`src/rtl/mux_2to1.sv`:
```
// rtl/mux_2to1.sv - 2:1 data mux with optional output register, valid flag and select-change counter
module mux_2to1 #(
   parameter int WIDTH   = 1,
   parameter int REG_OUT = 1,
   parameter int CNT_W   = 8
) (
   input  logic             clk,
   input  logic             rst,
   input  logic             en,
   input  logic [WIDTH-1:0] a,
   input  logic [WIDTH-1:0] b,
   input  logic             sel,
   output logic [WIDTH-1:0] y,
   output logic             y_valid,
   output logic [CNT_W-1:0] sel_changes
);

   localparam logic [CNT_W-1:0] CNT_MAX = {CNT_W{1'b1}};

   logic [WIDTH-1:0] w_sel_data;
   logic             w_sel_changed;
   logic             r_sel_last;
   logic [CNT_W-1:0] r_sel_changes;

   assign w_sel_data    = sel ? b : a;
   assign w_sel_changed = (sel != r_sel_last);

   // Counter saturates rather than wrapping; sel_last tracks every enabled select.
   always_ff @(posedge clk) begin
      if (rst) begin
         r_sel_last    <= 1'b0;
         r_sel_changes <= '0;
      end else if (en) begin
         r_sel_last <= sel;
         if (w_sel_changed && (r_sel_changes != CNT_MAX)) begin
            r_sel_changes <= r_sel_changes + CNT_W'(1);
         end
      end
   end

   assign sel_changes = r_sel_changes;

   generate
      if (REG_OUT != 0) begin : g_reg_out
         logic [WIDTH-1:0] r_y;
         logic             r_y_valid;

         always_ff @(posedge clk) begin
            if (rst) begin
               r_y       <= '0;
               r_y_valid <= 1'b0;
            end else begin
               r_y_valid <= en;
               if (en) begin
                  r_y <= w_sel_data;
               end
            end
         end

         assign y       = r_y;
         assign y_valid = r_y_valid;
      end else begin : g_comb_out
         assign y       = w_sel_data;
         assign y_valid = en & ~rst;
      end
   endgenerate

endmodule

```
`config.mk`:
```
export PLATFORM = asap7
export DESIGN_NAME = mux_2to1
export DESIGN_NICKNAME = d
export VERILOG_FILES = /design/src/rtl/mux_2to1.sv
export SDC_FILE = /design/constraint.sdc
export NUM_CORES = 1
export LEC_CHECK = 0
export BUFFER_PORTS_ARGS = -buffer_cell BUFx3_ASAP7_75t_R
export CORE_MARGIN = 0.75
export CORE_UTILIZATION = 24
export CORNER = BC
export DETAILED_ROUTE_END_ITERATION = 10
export PLACE_DENSITY = 0.43
export REMOVE_ABC_BUFFERS = 1
export SLEW_MARGIN = 20
export SYNTH_ARGS = -nofsm -noshare
export SYNTH_HDL_FRONTEND = slang
export SYNTH_SLANG_ARGS = --single-unit
```
`constraint.sdc`:
```
# times in ps, capacitances in fF
create_clock -name clk -period 140 [get_ports clk]
set_input_delay 7 -clock clk [delete_from_list [all_inputs] [get_ports clk]]
set_output_delay 7 -clock clk [all_outputs]
set_load 10 [all_outputs]
```
==> impl_metrics.ini, run 1 <==
[outcome]
status = finished with violations
violations = setup timing

[sta]
fin_crit_sh = 1.06
finClkSkew_ps = 1.58
relSlewSlack = 0.882
min_period_ps = 148
fmax_mhz = 6740
setup_violations = 5
fin_ws_ps = -8.29
hold_violations = 0
rsz0062_at_grt = yes
whs_ps = 1.82
maxSlewViolCount = 0
worst_slew_pin_slew_ps = 37.7

[routing]
m4_length_um = 13
drc = 0
vias = 660
top_layer_used = M5
wl_m2_um = 66
wire_per_inst_um = 1.11
wl_m3_um = 69
drt-pass1-iter-count = 3
drtIter0Drc = 5
drt.antenna.violating_nets = 0
vias_per_cell = 4.71
drt-total-wl_um = 156

[yosys]
synthSimpleGateAreaFrac = 0.245
synthArstFlopShare = 0
synthAdderAreaFrac = 0
synth_compound_area_frac = 0.216
synth-seq-cells = 11
ys_seq_area_frac = 0.409
avgSynthCellArea_um2 = 0.129
ys_types = 20
synth_comb_area_leader = simple AND/OR/NAND/NOR gates
ys.flop_type = DFFHQNx1
yosys_warnings = 1
yosys-top-cells-area = DFFHQNx1 41%, INVx1 7.8%, OR4x1 6.5%
syn_inst = 61
synth_top_area_share = 0.409
synthXorXnorAreaFrac = 0.0409
yosys.area.top_type = DFFHQNx1
syn_area_um2 = 7.84

[worst_hold_path]
hp-class = input port to flip-flop
whs_path_depth = 4
hp-start = a
min_to = y

[critical_path]
crit_family = simple AND/OR/NAND/NOR gates
worstPathRequired_ps = 162
cp-start-kind = flip-flop
timing.rr.end = sel_changes[6]
r2r-start = sel_changes[1]
cp-end-kind = flip-flop
crit_chain = OR4x1 > OR3x1 > BUFx3 > OAI21x1 > OA211x2
cpPeakStageDelay_ps = 39
r2r_cells = 5
critPathSlowestCell = DFFHQNx1
crit_buf_inv = 1
crit_type = flip-flop to flip-flop
critical_path_peak_fanout = 4
regToRegSetupSlack_ps = -8
worst_ep_arrival_time_ps = 171

[global_route]
grt_max_degree = 8
grt_util_all_layers = 0.0412
overflow = 0
grt_first_pass_wirelength_um = 261
grt_pass1_vias = 631

[final_layout]
fill_cells = 170
multi_input_area_um2 = 3.95
num_antenna_cells = 0
layout.nets = 107
drive_gt1_frac = 0.520
layout_common_cells = 31 x BUFx3, 13 x INVx1, 11 x DFFHQNx1
regArea_um2 = 3.21
final_common_cell = BUFx3
area_growth_pct = 58.0

[clocking]
clkLatencyLatePin_ps = 30
cts_root_buf = BUFx2
clk_pin_slew_ps = 16
cts_buffer_depth = 2
cts_tree = built
cts-htree-levels = 1
cts_sinks = 11
numCtsBuffers = 3

[place]
gp_congestion = 0.461
placement.io_buffers = 15
hpwl_um = 125

[power_and_ir_drop]
p_comb_frac = 0.218
vdd_ir_drop_max_mv = 8.03
clkPwrFrac = 0.303
swShare = 0.281
p_leak_nw = 8.42
p_int_mw = 0.188
power_switching_mw = 0.0732
power_density_nw_per_um2 = 21000
total_power_mw = 0.261
pwr-share-seq = 0.479

[floorplanning]
core-area_um2 = 30.6
die_h_um = 7.22
start_util = 0.256
fp.dieW_um = 7.22
die-area_um2 = 52.1
ioPinCount = 16
core.rowCount = 20

[flow_run]
drv_cap = 0
registers in the layout (all words and copies together), names as in the netlist:
signal	flops
sel_changes	8
r_sel_last	1
y_valid	1
y	1
what timing repair did:
action	4_1_cts	5_1_grt
endpoints found under the setup margin	6	8
resized for setup	1	3
hold buffers	4	0
gates cloned	0	0
endpoints found under the hold margin	6	0
setup buffers	0	1
pin swaps	9	6
Yosys cell counts, drive strengths merged (2+ instances only):
cell type / instances
INV: 14
OAI21: 2
AND4: 2
AOI211: 2
OR4: 5
OA211: 4
OR3: 4
NAND2: 4
DFFHQN: 11
AND3: 3
AOI21: 2
AO21: 2
worst max-delay path by stage:
stage                   start        endpoint  slack [ps]  depth (start not counted)
2_1_floorplan  sel_changes[0]  sel_changes[3]         -23                          4
4_1_cts        sel_changes[2]  sel_changes[6]         -10                          5
6_report       sel_changes[1]  sel_changes[6]          -8                          5
3_5_place_dp   sel_changes[1]  sel_changes[6]         -15                          4
5_1_grt        sel_changes[0]  sel_changes[6]         -13                          5
3_3_place_gp   sel_changes[0]  sel_changes[6]         -14                          4
power groups by stage:
| stage | logic [mW] | registers (mW) | clock network, mW |
|---|---|---|---|
| after floorplan | 0.0304 | 0.130 | 0 |
| after global placement | 0.0534 | 0.129 | 0 |
| after detailed placement | 0.0530 | 0.129 | 0 |
| after CTS | 0.0555 | 0.125 | 0.0801 |
| after global routing | 0.0593 | 0.125 | 0.0835 |
| final | 0.0569 | 0.125 | 0.0789 |
tightest hold or removal path, delay by kind of cell:
kind	cells	cell delay, ps
compound gates	2	23
buf+inv	2	14
cell families after synthesis:
| group | Yosys count |
|---|---|
| AO/OA/AOI/OAI | 13 |
| XOR/XNOR | 2 |
| buffers and inverters | 15 |
| flip-flops | 11 |
| AND/OR/NAND/NOR | 20 |
layer usage:
layer | GRT usage | up-vias
M1 | - | 287
M2 | 0.0884 | 339
M3 | 0.0747 | 26
M4 | 0.0173 | 8
M5 | 0.0230 | 0
M6 | 0 | 0
M7 | 0 | -
area by class of cell:
class                   instances  share of cell area
well taps                      40              0.0941
clock buffers                   4              0.0235
inverters                      14              0.0506
flip-flops and latches         11               0.259
repair buffers                 36               0.254
multi-input cells              35               0.319
metrics by stage:
stage | utilization | instances | setup WS [ps] | instance area, µm² | setup TNS (ps)
3_3_place_gp | 0.380 | 131 | -13.9 | 11.6 | -56.8
4_1_cts | 0.400 | 139 | -9.85 | 12.2 | -32.2
6_report | 0.405 | 140 | -8.29 | 12.4 | -26.6
2_1_floorplan | - | 60 | -23.1 | 7.76 | -99.4
5_1_grt | 0.405 | 140 | -12.8 | 12.4 | -50.3
3_5_place_dp | 0.380 | 131 | -15.3 | 11.6 | -57.8
(Power assumes the default switching activity.)
==> inputs of run 2 (changes only) <==
Settings changed: CORE_UTILIZATION 24 to 41, PLACE_DENSITY 0.43 to 0.65.
==> run 2 against run 1 <==
The run still ends with setup timing unresolved. Critical path depth shrank 1. Core utilization grew 29 points. Wire length shrank 6.4%. Flip-flop and latch count is the same. First-iteration DRC count grew 40%. Die area shrank 34%. Via count shrank 0.61%. Worst setup slack gained 2.6 ps. Combinational power grew 3%. Sequential power is essentially flat. Global-route usage grew 2.1 points. Largest power group unchanged. Highest routed layer unchanged.
==> impl_metrics.ini, run 2 (synthesis gave the netlist of run 1 again) <==
[sta]
worst_slew_pin_slew_ps = 39.1
rsz0062_at_grt = yes
tns_ps = -16.5
finClkSkew_ps = 1.51
min_period_ps = 146
setup_violations = 4
whs_ps = 2.09
fmax_mhz = 6870
fin_ws_ps = -5.67
hold_violations = 0
relSlewSlack = 0.878
fin_crit_sh = 1.04
maxSlewViolCount = 0

[critical_path]
r2r_cells = 4
r2r-start = r_sel_last
regToRegSetupSlack_ps = -6
timing.rr.end = sel_changes[2]
cp-start-kind = flip-flop
worst_ep_arrival_time_ps = 174
crit_type = flip-flop to flip-flop
worstPathRequired_ps = 168
startpoint = r_sel_last
cp-end-kind = flip-flop
cp-endpoint = sel_changes[2]
critical_path_peak_fanout = 4

[floorplanning]
start_util = 0.448
die_h_um = 5.87
fp.dieW_um = 5.87
ioPinCount = 16
die-area_um2 = 34.5
core.rowCount = 15
core-area_um2 = 17.5

[routing]
m4_length_um = 10
top_layer_used = M5
drt-pass1-iter-count = 2
vias_per_cell = 5.05
wl_m2_um = 61
vias = 656
drtIter0Drc = 7
wire_per_inst_um = 1.12
drt.antenna.violating_nets = 0
drt-total-wl_um = 146
wl_m3_um = 69
drc = 0

[clocking]
clkLatencyLatePin_ps = 30
cts_root_buf = BUFx2
cts-htree-levels = 1
cts_buffer_depth = 2
cts_tree = built
cts_sinks = 11
numCtsBuffers = 3
clk_pin_slew_ps = 15

[final_layout]
multi_input_area_um2 = 3.95
final_common_cell = BUFx3
layout.nets = 107
drive_gt1_frac = 0.510
num_antenna_cells = 0
largest_reg_flops = 8
area_growth_pct = 54.1
utilization = 0.691
fill_cells = 105
regArea_um2 = 3.21
final_area_um2 = 12.1
layout_common_cells = 31 x BUFx3, 14 x INVx1, 11 x DFFHQNx1

[power_and_ir_drop]
p_leak_nw = 8.37
swShare = 0.279
pwr-share-seq = 0.478
p_comb_frac = 0.223
p_int_mw = 0.189
vdd_ir_drop_max_mv = 6.77
power_density_nw_per_um2 = 21700
power_switching_mw = 0.0730
clkPwrFrac = 0.299

[outcome]
status = finished with violations
violations = setup timing

[place]
place_area_um2 = 11.2
hpwl_um = 116
placement.io_buffers = 15
gp_congestion = 0.498

[worst_hold_path]
hp-class = input port to flip-flop

[flow_run]
drv_cap = 0

[global_route]
grt_pass1_vias = 675
grt_first_pass_wirelength_um = 271
overflow = 0
grt_max_degree = 8
grt_util_all_layers = 0.0623
## run 2: power groups by stage
stage          Sequential [mW]  Clock [mW]  Combinational, mW
6_report                 0.125      0.0784             0.0584
5_1_grt                  0.125      0.0839             0.0606
4_1_cts                  0.125      0.0788             0.0561
3_5_place_dp             0.129           0             0.0528
3_3_place_gp             0.129           0             0.0528
2_1_floorplan            0.130           0             0.0304
## run 2: per-stage QoR
stage	cells	setup WS, ps	power (mW)
3_5_place_dp	119	-15.5	0.182
3_3_place_gp	119	-13.9	0.182
6_report	130	-5.67	0.262
4_1_cts	129	-5.29	0.260
2_1_floorplan	60	-23.1	0.160
5_1_grt	130	-8.50	0.270
## run 2: area by class of cell
cell class | instances | share of cell area
multi-input cells | 35 | 0.327
flip-flops and latches | 11 | 0.265
repair buffers | 36 | 0.261
well taps | 30 | 0.0724
inverters | 14 | 0.0507
clock buffers | 4 | 0.0241
## run 2: how the worst min path moves through the flow
stage	startpoint	to	slack [ps]	depth (start not counted)
6_report	en	y	2	3
3_3_place_gp	rst	sel_changes[7]	18	2
4_1_cts	en	y	3	3
2_1_floorplan	rst	sel_changes[7]	2	1
3_5_place_dp	rst	sel_changes[7]	18	2
5_1_grt	en	y	3	3
## run 2: what timing repair did
item,CTS,global route
endpoints found under the hold margin,6,0
resized for setup,2,1
cloned,0,0
pin swaps,9,8
setup endpoints to repair,7,7
hold buffers,4,0
setup buffers,2,1
## run 2: layer usage
metal	GRT usage	vias up
M2	0.115	338
M6	0	0
M5	0.0285	0
M3	0.126	21
M7	0	-
M1	-	287
M4	0.0361	10
## run 2: critical path, cell delays in order, from the launching register on
cell      delay (ps)
DFFHQNx1          46
XNOR2x2           29
NAND2x2            9
OR4x1             32
OA221x2           28
==> inputs of run 3 (changes only) <==
Settings changed: CORE_UTILIZATION 41 to 45, PLACE_DENSITY 0.65 to 0.7, RECOVER_POWER set to 100.
==> run 3 against run 2 <==
The flow still finishes with violations (setup timing). Power is essentially flat. Core utilization up 1.6 points. Worst setup slack worse by 2.3 ps. Largest cell class unchanged.
==> impl_metrics.ini, run 3 (synthesis gave the netlist of run 1 again) <==
[sta]
min_period_ps = 148
finClkSkew_ps = 1.60
setup_violations = 6
fin_ws_ps = -7.95
hold_violations = 0
whs_ps = 2.16
tns_ps = -21.7
fmax_mhz = 6760
worst_slew_pin_slew_ps = 39.0
relSlewSlack = 0.878
fin_crit_sh = 1.06
maxSlewViolCount = 0
rsz0062_at_grt = yes

[final_layout]
stdcell_count = 129
num_antenna_cells = 0
regArea_um2 = 3.21
largest_reg_flops = 8
multi_input_area_um2 = 3.95
layout_common_cells = 22 x BUFx3, 16 x BUFx2, 13 x INVx1
area_growth_pct = 51.7
layout.nets = 106
drive_gt1_frac = 0.515
fill_cells = 94
final_common_cell = BUFx3

[power_and_ir_drop]
power_density_nw_per_um2 = 22000
vdd_ir_drop_max_mv = 5.76
swShare = 0.284
clkPwrFrac = 0.305
power_switching_mw = 0.0744
pwr-share-seq = 0.478
p_int_mw = 0.187
total_power_mw = 0.262
p_comb_frac = 0.217
p_leak_nw = 8.05

[routing]
drt.antenna.violating_nets = 0
vias = 667
vias_per_cell = 5.17
drt-pass1-iter-count = 2
wire_per_inst_um = 1.16
drc = 0
drt-total-wl_um = 149
drtIter0Drc = 6

[floorplanning]
die_h_um = 5.68
fp.dieW_um = 5.68
start_util = 0.466
die-area_um2 = 32.2
core.rowCount = 15
core-area_um2 = 16.8
ioPinCount = 16

[global_route]
overflow = 0
grt_pass1_vias = 626
grt_max_degree = 8
grt_util_all_layers = 0.0688
grt_first_pass_wirelength_um = 250

[clocking]
cts_root_buf = BUFx2
cts_sinks = 11
cts_tree = built
clkLatencyLatePin_ps = 30
cts_buffer_depth = 2
cts-htree-levels = 1
clk_pin_slew_ps = 15
numCtsBuffers = 3

[outcome]
status = finished with violations
violations = setup timing

[place]
placement.io_buffers = 15
dpl_worst_slack_ps = -16.4
gp_congestion = 0.464
dp_cells = 119
hpwl_um = 115

[critical_path]
critPathSlowestCell = DFFHQNx1
crit_type = flip-flop to flip-flop
crit_chain = OR4x1 > OR3x1 > OR3x1 > OA211x2
cp-start-kind = flip-flop
critical_path_peak_fanout = 4
cp-end-kind = flip-flop
crit_top_cell = OR3x1
worstPathRequired_ps = 169
cpPeakStageDelay_ps = 39
worst_ep_arrival_time_ps = 177

[flow_run]
drv_cap = 0

[worst_hold_path]
hp-class = input port to flip-flop
-- run 3: cell count changes in the layout (fill, tap and decap cells not counted), sizes merged --
cell / before / now
BUF: 40 / 39
-- run 3: cell type report --
type / instances / area share
Tap cell: 30 / 0.0735
Inverter: 14 / 0.0527
Timing Repair Buffer: 35 / 0.248
Multi-Input combinational cell: 35 / 0.332
Sequential cell: 11 / 0.270
Clock buffer: 4 / 0.0245
-- run 3: what timing repair did --
action / CTS / global route
endpoints found under the hold margin: 6 / 0
setup buffers: 0 / 2
resized for setup: 0 / 4
hold buffers: 4 / 0
pin swaps: 11 / 7
endpoints found under the setup margin: 7 / 8
-- run 3: per-layer routing --
| layer | routed length [µm] | vias up | global-route usage |
|---|---|---|---|
| M4 | 14 | 10 | 0.0262 |
| M7 | 0 | - | 0 |
| M1 | - | 285 | - |
| M6 | 0 | 0 | 0 |
| M2 | 56 | 341 | 0.142 |
| M5 | 7 | 0 | 0.0393 |
| M3 | 69 | 31 | 0.131 |
-- run 3: worst paths after layout --
| path | depth (start not counted) | slack, ps | start | to |
|---|---|---|---|---|
| min reg2reg | 1 | 43 | y | y |
| max | 4 | -8 | sel_changes[1] | sel_changes[6] |
| max reg2reg | 4 | -8 | sel_changes[1] | sel_changes[6] |
| min | 4 | 2 | b | y |
-- run 3: power groups by stage --
stage	clock network, mW	logic, mW	registers, mW
global placement	0	0.0528	0.129
CTS	0.0793	0.0556	0.125
finish	0.0798	0.0568	0.125
detailed placement	0	0.0530	0.129
global route	0.0837	0.0592	0.125
floorplan	0	0.0304	0.130
-- run 3: through the flow --
stage,area [µm²],utilization
2_1_floorplan,7.76,-
3_3_place_gp,11.2,0.663
3_5_place_dp,11.2,0.663
4_1_cts,11.8,0.698
5_1_grt,11.9,0.706
6_report,11.9,0.706
-- run 3: critical path: cells and delay by family, from the launching register on --
kind / cells / cell delay (ps)
AO/OA/AOI/OAI: 1 / 23
AND/OR/NAND/NOR: 3 / 85
flip-flops: 1 / 39
